==> src/rtl/sb_tx_packet_framer_if.sv <==
// rtl/sb_tx_packet_framer_if.sv - header/data inputs and serializer-side handshake of the sideband TX framer
interface sb_tx_packet_framer_if;
    logic [63:0] i_header;
    logic        i_header_valid;
    logic [63:0] i_data;
    logic        i_data_valid;
    logic        i_ser_ready;
    logic [63:0] o_frame_data;
    logic        o_frame_valid;
    logic        o_framer_ready;
    logic        o_frame_error;
    logic        o_overrun;

    modport slave (
        input  i_header, i_header_valid, i_data, i_data_valid, i_ser_ready,
        output o_frame_data, o_frame_valid, o_framer_ready, o_frame_error, o_overrun
    );

    modport master (
        output i_header, i_header_valid, i_data, i_data_valid, i_ser_ready,
        input  o_frame_data, o_frame_valid, o_framer_ready, o_frame_error, o_overrun
    );
endinterface

==> src/rtl/sb_tx_packet_framer.sv <==
// rtl/sb_tx_packet_framer.sv - joins header and optional payload into a sideband packet with CP/DP parity
// Optional inter-packet idle gap enabled by SB_FRAMER_GAP_EN.
module sb_tx_packet_framer #(
    parameter int DATA_TIMEOUT = 16,
    parameter int GAP_CYCLES   = 4
) (
    input  logic                    i_clk,
    input  logic                    i_rst,
    sb_tx_packet_framer_if.slave    bus
);

    localparam int CNT_MAX = (DATA_TIMEOUT > GAP_CYCLES) ? DATA_TIMEOUT : GAP_CYCLES;
    localparam int CNT_W   = $clog2(CNT_MAX + 1);
    localparam logic [4:0] OPC_WITH_DATA = 5'b11011;

    typedef enum logic [2:0] {
        IDLE,
        WAIT_DATA,
        SEND_HDR,
        SEND_DATA
`ifdef SB_FRAMER_GAP_EN
        , GAP
`endif
    } state_e;

    state_e             state_q, state_d;
    logic [61:0]        header_q, header_d;
    logic [63:0]        data_q, data_d;
    logic               data_pending_q, data_pending_d;
    logic [CNT_W-1:0]   cnt_q, cnt_d;

    logic               hdr_in_has_data;
    logic               hdr_q_has_data;
    logic [63:0]        framed_header;
    logic [63:0]        frame_data;
    logic               frame_valid;
    logic               framer_ready;
    logic               frame_error;
    logic               overrun;
    logic               unused_hdr_bits;

    // Bits [63:62] of the incoming header are replaced by DP/CP, so they are never stored.
    assign unused_hdr_bits = ^bus.i_header[63:62];

    assign hdr_in_has_data = (bus.i_header[4:0] == OPC_WITH_DATA);
    assign hdr_q_has_data  = (header_q[4:0] == OPC_WITH_DATA);
    assign framed_header   = {(hdr_q_has_data ? ^data_q : 1'b0), ^header_q, header_q};

    always_ff @(posedge i_clk) begin
        if (i_rst) begin
            state_q        <= IDLE;
            header_q       <= '0;
            data_q         <= '0;
            data_pending_q <= 1'b0;
            cnt_q          <= '0;
        end else begin
            state_q        <= state_d;
            header_q       <= header_d;
            data_q         <= data_d;
            data_pending_q <= data_pending_d;
            cnt_q          <= cnt_d;
        end
    end

    always_comb begin
        state_d        = state_q;
        header_d       = header_q;
        data_d         = data_q;
        data_pending_d = data_pending_q;
        cnt_d          = cnt_q;
        frame_data     = '0;
        frame_valid    = 1'b0;
        framer_ready   = 1'b0;
        frame_error    = 1'b0;
        overrun        = 1'b0;

        case (state_q)
            IDLE: begin
                framer_ready = 1'b1;
                overrun      = bus.i_data_valid && data_pending_q;
                if (bus.i_header_valid) begin
                    header_d       = bus.i_header[61:0];
                    data_pending_d = 1'b0;
                    if (!hdr_in_has_data) begin
                        data_d  = '0;
                        state_d = SEND_HDR;
                    end else if (bus.i_data_valid) begin
                        data_d  = bus.i_data;
                        state_d = SEND_HDR;
                    end else if (data_pending_q) begin
                        state_d = SEND_HDR;
                    end else begin
                        cnt_d   = CNT_W'(DATA_TIMEOUT);
                        state_d = WAIT_DATA;
                    end
                end else if (bus.i_data_valid) begin
                    data_d         = bus.i_data;
                    data_pending_d = 1'b1;
                end
            end

            WAIT_DATA: begin
                overrun = bus.i_header_valid;
                if (bus.i_data_valid) begin
                    data_d  = bus.i_data;
                    state_d = SEND_HDR;
                end else if (cnt_q == '0) begin
                    frame_error = 1'b1;
                    header_d    = '0;
                    data_d      = '0;
                    state_d     = IDLE;
                end else begin
                    cnt_d = cnt_q - CNT_W'(1);
                end
            end

            SEND_HDR: begin
                frame_valid = 1'b1;
                frame_data  = framed_header;
                overrun     = bus.i_header_valid || bus.i_data_valid;
                if (bus.i_ser_ready) begin
                    if (hdr_q_has_data) begin
                        state_d = SEND_DATA;
                    end else begin
`ifdef SB_FRAMER_GAP_EN
                        cnt_d   = CNT_W'(GAP_CYCLES - 1);
                        state_d = GAP;
`else
                        state_d = IDLE;
`endif
                    end
                end
            end

            SEND_DATA: begin
                frame_valid = 1'b1;
                frame_data  = data_q;
                overrun     = bus.i_header_valid || bus.i_data_valid;
                if (bus.i_ser_ready) begin
                    data_pending_d = 1'b0;
`ifdef SB_FRAMER_GAP_EN
                    cnt_d   = CNT_W'(GAP_CYCLES - 1);
                    state_d = GAP;
`else
                    state_d = IDLE;
`endif
                end
            end

`ifdef SB_FRAMER_GAP_EN
            GAP: begin
                overrun = bus.i_header_valid || bus.i_data_valid;
                if (cnt_q == '0) begin
                    state_d = IDLE;
                end else begin
                    cnt_d = cnt_q - CNT_W'(1);
                end
            end
`endif

            default: state_d = IDLE;
        endcase
    end

    assign bus.o_frame_data   = frame_data;
    assign bus.o_frame_valid  = frame_valid;
    assign bus.o_framer_ready = framer_ready;
    assign bus.o_frame_error  = frame_error;
    assign bus.o_overrun      = overrun;

endmodule

==> src/flat_wrapper.sv <==
// flat-port wrapper written by rule: the top's interface ports become plain ports
module sb_tx_packet_framer_flat 
#(
    parameter int DATA_TIMEOUT = 16,
    parameter int GAP_CYCLES   = 4
)
  (i_clk, i_rst, bus_i_header, bus_i_header_valid, bus_i_data, bus_i_data_valid, bus_i_ser_ready, bus_o_frame_data, bus_o_frame_valid, bus_o_framer_ready, bus_o_frame_error, bus_o_overrun);
  sb_tx_packet_framer_if bus_i ();
  input  logic i_clk;
  input  logic i_rst;
  input wire logic [$bits(bus_i.i_header)-1:0] bus_i_header;
  input wire logic [$bits(bus_i.i_header_valid)-1:0] bus_i_header_valid;
  input wire logic [$bits(bus_i.i_data)-1:0] bus_i_data;
  input wire logic [$bits(bus_i.i_data_valid)-1:0] bus_i_data_valid;
  input wire logic [$bits(bus_i.i_ser_ready)-1:0] bus_i_ser_ready;
  output wire logic [$bits(bus_i.o_frame_data)-1:0] bus_o_frame_data;
  output wire logic [$bits(bus_i.o_frame_valid)-1:0] bus_o_frame_valid;
  output wire logic [$bits(bus_i.o_framer_ready)-1:0] bus_o_framer_ready;
  output wire logic [$bits(bus_i.o_frame_error)-1:0] bus_o_frame_error;
  output wire logic [$bits(bus_i.o_overrun)-1:0] bus_o_overrun;
  assign bus_i.i_header = bus_i_header;
  assign bus_i.i_header_valid = bus_i_header_valid;
  assign bus_i.i_data = bus_i_data;
  assign bus_i.i_data_valid = bus_i_data_valid;
  assign bus_i.i_ser_ready = bus_i_ser_ready;
  assign bus_o_frame_data = bus_i.o_frame_data;
  assign bus_o_frame_valid = bus_i.o_frame_valid;
  assign bus_o_framer_ready = bus_i.o_framer_ready;
  assign bus_o_frame_error = bus_i.o_frame_error;
  assign bus_o_overrun = bus_i.o_overrun;
  sb_tx_packet_framer #(.DATA_TIMEOUT(DATA_TIMEOUT), .GAP_CYCLES(GAP_CYCLES)) u_core (.i_clk(i_clk), .i_rst(i_rst), .bus(bus_i));
endmodule
==> config.mk <==
export PLATFORM = asap7
export DESIGN_NAME = sb_tx_packet_framer_flat
export DESIGN_NICKNAME = d
export VERILOG_FILES = /design/src/rtl/sb_tx_packet_framer_if.sv /design/src/rtl/sb_tx_packet_framer.sv /design/src/flat_wrapper.sv
export SDC_FILE = /design/constraint.sdc
export NUM_CORES = 1
export LEC_CHECK = 0
export BUFFER_PORTS_ARGS = -buffer_cell BUFx2_ASAP7_75t_R
export CAP_MARGIN = 0
export CELL_PAD_IN_SITES_DETAIL_PLACEMENT = 1
export CELL_PAD_IN_SITES_GLOBAL_PLACEMENT = 2
export CORE_ASPECT_RATIO = 0.6
export CORE_MARGIN = 0.75
export CORE_UTILIZATION = 33
export CORNER = TC
export CTS_CLUSTER_SIZE = 8
export DETAILED_ROUTE_END_ITERATION = 16
export MAX_ROUTING_LAYER = M5
export PLACE_DENSITY = 0.75
export SYNTH_ARGS = -nofsm -noshare
export SYNTH_HDL_FRONTEND = slang
export SYNTH_SLANG_ARGS = --single-unit
==> constraint.sdc <==
# times in ps, capacitances in fF
create_clock -name i_clk -period 270 [get_ports i_clk]
set_input_delay 40.5 -clock i_clk [delete_from_list [all_inputs] [get_ports i_clk]]
set_output_delay 40.5 -clock i_clk [all_outputs]
set_load 2 [all_outputs]
==> flow_summary.toml, run 1 <==
[clock_tree]
cts.sinks = 134
cts_tree = "built"
ctsHtreeMaxLevel = 4
path_clk_slew_ps = 12
clockBufferDepth = 2
clock_latency_ps = 79
cts_root_buf = "BUFx8"
cts_made_buffers = 17

[detailed_routing]
drtPass1Iterations = 4
ant_nets = 0
drc = 0
drt-wirelength-per-cell_um = 2.46
dr_total_vias = 10400
routed_wl_um = 3920
drt_iter0_markers = 182
via_per_inst = 6.53

[logic_synthesis]
syn_area_sq_um = 125
synth_simple_gate_area_share_pct = 27.2
synth-compound-area-share_pct = 17.7
synthFlopType = "DFFHQNx1"
synth_adder_area_share_pct = 0
yosysSeqAreaShare_pct = 31.2
synth_top_cells_by_count = "DFFHQNx1 (134), NAND2x1 (134), OA21x2 (71)"
synth_area_per_cell_sq_um = 0.131
synth-async-reset-ratio_pct = 0
yosysTopAreaCell = "DFFHQNx1"
synth_nets = 1087
synth.area.top_cells = "DFFHQNx1 (31%), NAND2x1 (9.4%), XNOR2x2 (8.7%)"
synth_top_area_share_pct = 31.2
synth_comb_area_leader = "simple AND/OR/NAND/NOR gates"
ys_seq_elements = 134
synth_cells = 954
synthXorXnorAreaFrac_pct = 16.5
yosys_warnings = 1
synth_cell_types = 35

[floorplanning]
die_width_um = 26.6
core_sq_um = 373
die_h_um = 16.6
rows = 55
dieArea_sq_um = 442
pin_count = 201
initial_core_util_pct = 33.6

[timing]
hold_viol_final = 0
clock_skew_ps = 6.86
slew_headroom_pct = 34.3
min_period_over_period_pct = 150
worst_pin_slew_ps = 210
drv_slew = 0
fin_tns_setup_ps = -11862
rsz0062_at_grt = "true"
setup_ws_ps = -134
period_needed_ps = 404
fmax_ghz = 2.48
finalSetupViolations = 199

[power]
sw_frac_of_total_pct = 31.4
power.share.sequential_pct = 24.7
pwr-share-comb_pct = 43.9
clkPwrFrac_pct = 31.4
power.density_nw_per_um2 = 14200
p_sw_w = 0.000866
leakage_nw = 224
internal_power_w = 0.00190
irDropWorstVdd_uv = 6440

[global_route]
grt_pass1_wl_um = 5740
track_usage_pct = 13.9
grt_max_degree = 55
grt-ovfl-total = 0
grt_pass1_vias = 10100

[critical_path]
crit_arrival_ps = 363
worstPathCellList = "XOR2x2, XNOR2x2, XNOR2x1, XNOR2x1, XNOR2x1, XNOR2x1, OAI22x1, BUFx3"
cp_top_family = "XOR/XNOR gates"
cp_common_cell = "XNOR2x1"
rr_startpoint = "u_core.state_q[0]"
cp_slowest_stage_delay_ps = 55
critical_path_buf_inv_count = 1
slowest_stage = "DFFHQNx1"
startpoint = "u_core.header_q[18]"
crit_required_ps = 230
crit_path_max_fanout = 2
worstSetupPathType = "reg -> out"
start_kind = "flop"
end_kind = "output port"

[place]
routabilityCongestion = 0.584
numPortBuffers = 198
dpl.hpwl_um = 2590
pre_cts_ws_ps = -51.1

[cells_and_area]
drive_above_1_share_pct = 72.3
area_growth_pct = 55.4
nets = 1577
n_antenna_cell = 0

[hold_path]
hp-start = "bus_i_data[8]"
hold_path_class = "in -> reg"

[flow_run]
max_cap_violations = 0

[outcome]
outcome = "finished with violations"
violations = "setup timing"
## worst min-delay path, stage by stage
cell,delay (ps)
BUFx2,16
NAND2x1,11
OA21x2,19
NOR2x2,8
## power by group through the flow
stage	registers, W	clock network, W	logic [W]
finish	0.000682	0.000868	0.00121
floorplan	0.000708	0	0.000681
CTS	0.000683	0.000874	0.00114
detailed placement	0.000699	0	0.000904
global placement	0.000697	0	0.000902
global route	0.000684	0.000897	0.00126
## timing repair
item,CTS,global route
setup endpoints to repair,191,201
gates resized for setup,294,123
setup buffers,31,19
hold buffers,84,13
cloned,25,3
endpoints found under the hold margin,84,13
pin swaps,39,54
## through the flow
step / hold slack [ps] / area, sq um / utilization [%] / cells / power (W)
after global routing: -0.984 / 194 / 52.1 / 1595 / 0.00284
final: 3.20 / 194 / 52.1 / 1595 / 0.00276
after CTS: 0.0472 / 187 / 50.1 / 1574 / 0.00270
after global placement: 71.0 / 154 / 41.4 / 1403 / 0.00160
after detailed placement: 70.1 / 154 / 41.4 / 1403 / 0.00160
after floorplan: 63.7 / 125 / - / 954 / 0.00139
## layout by cell type (no fill, tap or decap), drive strengths merged
| cell type | count |
|---|---|
| AND2 | 64 |
| AND3 | 4 |
| AND4 | 3 |
| AND5 | 1 |
| AO21 | 68 |
| AO221 | 1 |
| BUF | 561 |
| DFFHQN | 134 |
| INV | 78 |
| NAND2 | 135 |
| NOR2 | 132 |
| OA21 | 71 |
| OA211 | 67 |
| OA22 | 1 |
| OA221 | 1 |
| OAI21 | 1 |
| OAI22 | 3 |
| OR2 | 1 |
| OR3 | 3 |
| OR4 | 2 |
| OR5 | 1 |
| XNOR2 | 109 |
| XOR2 | 16 |
## cells by family after synthesis
group | count (synthesis)
simple gates | 345
compound gates | 213
buf+inv | 137
flops | 134
xor+xnor | 125
## path summary, 6_finish.rpt
| check | slack (ps) | depth (start not counted) | to |
|---|---|---|---|
| worst min-delay path | 3 | 4 | u_core.data_q[8] |
| worst min register to register | 71 | 2 | u_core.cnt_q[3] |
| worst max register to register | -63 | 11 | u_core.data_q[50] |
| worst max-delay path | -134 | 8 | bus_o_frame_data[62] |
## state kept, by name, indices dropped and copies added (netlist names)
name and cells:
u_core.data_pending_q 1, u_core.header_q 62, u_core.cnt_q 5, u_core.state_q 2, u_core.data_q 64
## per-layer routing
metal	routed length, um	vias to the layer above	track usage, %
M7	0	-	-
M6	0	0	-
M2	1760	5784	27.0
M4	257	168	2.82
M3	1770	491	19.6
M5	139	0	2.86
M1	-	3968	-
## cell type report
| type | count | area, sq um |
|---|---|---|
| timing repair buffer | 535 | 56.0 |
| fill | 2426 | 178 |
| multi-input combinational | 684 | 84.1 |
| tap | 138 | 4.02 |
| clock inverter | 6 | 0.539 |
| inverter | 72 | 3.43 |
| clock buffer | 26 | 7.26 |
| sequential | 134 | 39.1 |
Power figures use the tool's default switching activity.
==> inputs of run 2 (changes only) <==
BUFFER_PORTS_ARGS = -buffer_cell BUFx4_ASAP7_75t_R   (was -buffer_cell BUFx2_ASAP7_75t_R)
==> run 2 against run 1 <==
Net effect: the run still ends with setup timing unresolved; clock power increased by 8.8%; sequential share of layout area is 0.24 points higher; utilization decreased by 0.63 points; worst hold slack improved by 4.5 ps; clock skew is 0.44 ps lower; global-route usage is 0.27 points lower; design area shrank 1.2%; non-clock buffer count fell by 99; total power grew 2.6%; setup slack better by 6.0 ps; fmax is 1.5% higher; final cell count fell by 6.2%.
==> flow_summary.toml, run 2 (synthesized netlist as in run 1, its figures left out) <==
[cells_and_area]
drive_above_1_share_pct = 68.5
fin_cells = 1496
largest_reg_flops = 64
top_regs = "u_core.data_q x64, u_core.header_q x62, u_core.cnt_q x5"
layout_commonest_cell = "BUFx3"
n_antenna_cell = 0
regMostFlops = "u_core.data_q"
final_cell_mix = "BUFx3 (157), DFFHQNx1 (133), BUFx4 (130)"
fin_util_pct = 51.5
area_growth_pct = 53.5
nets = 1478

[power]
irDropWorstVdd_uv = 8090
power.density_nw_per_um2 = 14700
leakage_nw = 229

[timing]
min_period_over_period_pct = 147
setup_ws_ps = -128
drv_slew = 0
slew_headroom_pct = 29.3
hold_viol_final = 0
rsz0062_at_grt = "true"
period_needed_ps = 398
clock_skew_ps = 6.41
finalSetupViolations = 200
fmax_ghz = 2.51
worst_pin_slew_ps = 226

[place]
numPortBuffers = 198
dpl.hpwl_um = 2580
dp_cells = 1404
routabilityCongestion = 0.588

[hold_path]
min_to = "u_core.header_q[53]"
hold_path_class = "in -> reg"
hp-start = "bus_i_header[53]"
hold_depth = 3

[critical_path]
cp_top_family = "XOR/XNOR gates"
crit_arrival_ps = 357
crit_path_max_fanout = 2
slowest_stage = "DFFHQNx1"
worstSetupPathType = "reg -> out"
rr_endpoint = "u_core.data_q[37]"
end_kind = "output port"
cp_slowest_stage_delay_ps = 56
crit_required_ps = 230
r2r_setup_slack_ps = -74
start_kind = "flop"
rr_startpoint = "u_core.state_q[0]"
worstPathCellList = "XNOR2x2, XNOR2x2, XNOR2x1, XNOR2x1, XNOR2x1, XNOR2x1, OAI22x1, BUFx6f"
critical_path_buf_inv_count = 1
ff2ff_path_depth = 11
cp_common_cell = "XNOR2x1"

[detailed_routing]
routed_wl_um = 3780
detail_route.wirelength.m2_um = 1690
drtPass1Iterations = 3
dr_total_vias = 9844
wl_m4_um = 264
drt-wirelength-per-cell_um = 2.53
drc = 0
via_per_inst = 6.58
ant_nets = 0
drt_iter0_markers = 192
m3WireLength_um = 1690

[clock_tree]
ctsHtreeMaxLevel = 4
cts_tree = "built"
cts_root_buf = "BUFx8"
cts.sinks = 134
cts_made_buffers = 17
clockBufferDepth = 2
clock_latency_ps = 79
path_clk_slew_ps = 13

[outcome]
violations = "setup timing"
outcome = "finished with violations"

[floorplanning]
pin_count = 201
initial_core_util_pct = 33.6
die_width_um = 26.6
die_h_um = 16.6
rows = 55
core_sq_um = 373
dieArea_sq_um = 442

[global_route]
track_usage_pct = 13.6
grt-busiest-layer = "M2"
grt_use_m3_pct = 18.9
grt_pass1_vias = 9551
grt-ovfl-total = 0
grt_max_degree = 69
use_m4_pct = 3.37
grtUsagem2_pct = 26.3
grt_pass1_wl_um = 5620

[flow_run]
max_cap_violations = 0
==> run 2: cell count changes in the layout (fill, tap and decap cells not counted), moves of 2 or more <==
cell | before | now
BUFx2 | 226 | 2
BUFx4 | 1 | 130
BUFx3 | 195 | 157
BUFx6f | 62 | 93
NOR2x2 | 124 | 109
NOR2x1 | 8 | 22
NAND2x1 | 75 | 85
NAND2x2 | 60 | 50
BUFx4f | 5 | 10
BUFx24 | 2 | 6
BUFx12f | 49 | 47
INVx3 | 3 | 1
INVx5 | 2 | 4
==> run 2: routing by layer <==
metal	vias to the layer above	part of all wire (%)
M1	3770	-
M2	5466	45
M3	447	45
M4	161	7.0
M5	0	3.8
M6	0	0
M7	-	0
==> run 2: worst max path at each step <==
stage | from | to | cells after the start
after floorplan | u_core.header_q[4] | bus_o_frame_data[62] | 7
after global placement | u_core.data_q[30] | bus_o_frame_data[63] | 8
after detailed placement | u_core.header_q[27] | bus_o_frame_data[62] | 8
after CTS | u_core.header_q[17] | bus_o_frame_data[62] | 8
after global routing | u_core.header_q[19] | bus_o_frame_data[62] | 8
final | u_core.header_q[17] | bus_o_frame_data[62] | 8
==> run 2: metrics by stage <==
stage | setup TNS (ps) | setup WS (ps) | hold WS, ps | area, sq um | total power, W
finish | -12035 | -128 | 7.69 | 192 | 0.00283
global route | -13397 | -141 | 3.74 | 192 | 0.00291
CTS | -11387 | -131 | 3.34 | 189 | 0.00281
detailed placement | -2435 | -49.8 | 69.7 | 161 | 0.00165
global placement | -2344 | -49.7 | 72.6 | 161 | 0.00164
floorplan | -285 | -19.8 | 63.7 | 125 | 0.00139
==> run 2: final cells by class <==
type	instances	area, sq um
fillers	2311	181
clock buffers	28	8.19
clock inverters	4	0.379
multi-input cells	684	82.7
well taps	138	4.02
repair buffers	436	54.4
inverters	72	3.37
flip-flops and latches	134	39.1
==> run 2: what timing repair did <==
item	4_1_cts	5_1_grt
setup buffers	33	15
setup endpoints to repair	195	202
pin swaps	81	54
gates resized for setup	345	76
hold buffers	0	0
cloned	31	0
==> run 2: tightest hold or removal path: cells and delay by family <==
family	cells	cell delay, ps
AND/OR/NAND/NOR	1	18
AO/OA/AOI/OAI	1	20
buffers and inverters	1	22
==> run 2: power breakdown <==
| part | switching (W) | total, W | leakage, nW | internal [W] |
|---|---|---|---|---|
| registers | 0.0000291 | 0.000682 | 29.9 | 0.000653 |
| logic | 0.000526 | 0.00121 | 185 | 0.000680 |
| clock network | 0.000291 | 0.000944 | 13.3 | 0.000653 |
==> inputs of run 3 (changes only) <==
BUFFER_PORTS_ARGS = -buffer_cell BUFx2_ASAP7_75t_R   (was -buffer_cell BUFx4_ASAP7_75t_R)
CORE_UTILIZATION = 36   (was 33)
GPL_TIMING_DRIVEN = 0   (was default)
PLACE_DENSITY = 0.78   (was 0.75)
clock period = 423 ps   (was 270 ps; I/O delays follow)
==> run 3 against run 2 <==
Net effect: the run still ends with setup timing unresolved; final cell count shrank 10%; sequential power decreased by 35%; total power down 43%; critical path depth unchanged; clock power fell by 34%; utilization down 6.1 points; critical endpoint unchanged; first-iteration DRC count fell by 32%.
==> flow_summary.toml, run 3 (synthesized netlist as in run 1, its figures left out) <==
[detailed_routing]
wl_m4_um = 246
drt_iter0_markers = 130
drt-wirelength-per-cell_um = 2.54
via_per_inst = 6.82
drtPass1Iterations = 3
detail_route.wirelength.m2_um = 1640
drc = 0
ant_nets = 0
dr_total_vias = 9150
m3WireLength_um = 1410
routed_wl_um = 3410

[cells_and_area]
nets = 1356
layout_commonest_cell = "BUFx2"
largest_reg_flops = 64
top_regs = "u_core.data_q x64, u_core.header_q x62, u_core.cnt_q x5"
n_antenna_cell = 0
fin_cells = 1342
regMostFlops = "u_core.data_q"
area_growth_pct = 24.7
final_cell_mix = "BUFx2 (238), NAND2x1 (134), DFFHQNx1 (133)"
drive_above_1_share_pct = 57.1
fill_cells = 2221
final_area_sq_um = 156

[place]
dp_cells = 1257
routabilityCongestion = 0.611
placed_cell_area_sq_um = 143
dpl.hpwl_um = 2540
numPortBuffers = 197

[clock_tree]
clockBufferDepth = 2
hold_buffers = 0
clock_latency_ps = 80
cts_made_buffers = 17
ctsHtreeMaxLevel = 4
cts_tree = "built"
cts_root_buf = "BUFx8"
path_clk_slew_ps = 14
cts.sinks = 134

[critical_path]
worstSetupPathType = "reg -> out"
cp_common_cell = "XNOR2x1"
crit_required_ps = 360
worstPathCellList = "XNOR2x2, XNOR2x2, XNOR2x1, XNOR2x1, XNOR2x1, XNOR2x1, OAI22x1, BUFx3"
critical_path_buf_inv_count = 1
crit_path_max_fanout = 3
slowest_stage = "DFFHQNx1"
crit_arrival_ps = 363
start_kind = "flop"
end_kind = "output port"
cp_slowest_stage_delay_ps = 66
cp_top_family = "XOR/XNOR gates"

[timing]
worst_pin_slew_ps = 112
fmax_ghz = 2.34
drv_slew = 0
slew_headroom_pct = 65.0
clock_skew_ps = 7.83
min_period_over_period_pct = 101
hold_viol_final = 0
setup_ws_ps = -3.74
period_needed_ps = 427
rsz0062_at_grt = "true"
finalSetupViolations = 2

[global_route]
grt_pass1_vias = 8749
track_usage_pct = 13.4
grt_max_degree = 17
grt_pass1_wl_um = 4990
grt-ovfl-total = 0

[power]
irDropWorstVdd_uv = 3510
power.density_nw_per_um2 = 10400
leakage_nw = 156

[floorplanning]
dieArea_sq_um = 408
pin_count = 201
core_sq_um = 344
initial_core_util_pct = 36.4
die_h_um = 15.9
die_width_um = 25.6
rows = 53

[flow_run]
max_cap_violations = 0

[outcome]
outcome = "finished with violations"
violations = "setup timing"

[hold_path]
hold_path_class = "in -> reg"
[run 3: cell types whose count changed in the layout (fill, tap and decap cells not counted), sizes merged]
| cell | before | now |
|---|---|---|
| INV | 76 | 75 |
| BUF | 464 | 344 |
| OA21 | 72 | 71 |
[run 3: path summary, 6_finish.rpt]
| path | startpoint | endpoint | slack, ps | depth (start not counted) |
|---|---|---|---|---|
| hold reg to reg | u_core.cnt_q[3] | u_core.cnt_q[3] | 72 | 2 |
| setup / recovery | u_core.header_q[2] | bus_o_frame_data[62] | -4 | 8 |
| hold / removal | bus_i_header[47] | u_core.header_q[47] | 21 | 3 |
| setup reg to reg | u_core.cnt_q[0] | u_core.data_q[35] | 109 | 8 |
[run 3: timing repair]
action	in CTS	in global routing
pin swaps	7	3
endpoints found under the hold margin	0	0
setup endpoints to repair	2	31
setup buffers	50	3
gates resized for setup	3	1
[run 3: power by group]
part | switching, W | leakage, nW | internal [W]
combinational | 0.000269 | 112 | 0.000285
clock | 0.000187 | 13.8 | 0.000433
sequential | 0.0000256 | 29.9 | 0.000417
total | 0.000482 | 156 | 0.00113
[run 3: worst register-to-register path, delay by kind of cell (launching register included)]
family / cells / stage delay [ps]
AND/OR/NAND/NOR: 4 / 122
buffers and inverters: 2 / 46
flip-flops: 1 / 71
AO/OA/AOI/OAI: 2 / 65
[run 3: final cells by class]
type	count	area (sq um)	area share, %
Clock inverter	3	0.292	0.187
Buffer	65	6.07	3.89
Inverter	72	3.22	2.06
Tap cell	106	3.09	1.98
Timing Repair Buffer	250	19.0	12.2
Clock buffer	29	8.53	5.46
Sequential cell	134	39.1	25.0
Multi-Input combinational cell	683	76.8	49.2
[run 3: metal layers]
layer  track usage, %  part of all wire, %
M2               27.5                   48
M3               17.6                   41
M4               3.06                  7.2
M5               2.29                  3.4
M6                  -                    0
M7                  -                    0
[run 3: metrics by stage]
step                      utilization, %  total power [W]  TNS (ps)  worst slack, ps  hold WS (ps)
after detailed placement            41.5         0.000989         0             65.4          70.5
final                               45.4          0.00162     -6.74            -3.74          20.9
after CTS                           45.3          0.00162     -17.6            -8.90          17.3
after floorplan                        -         0.000887         0              109          67.6
after global placement              41.5         0.000988         0             64.4          71.6
after global routing                45.4          0.00166     -32.8            -18.2          17.4
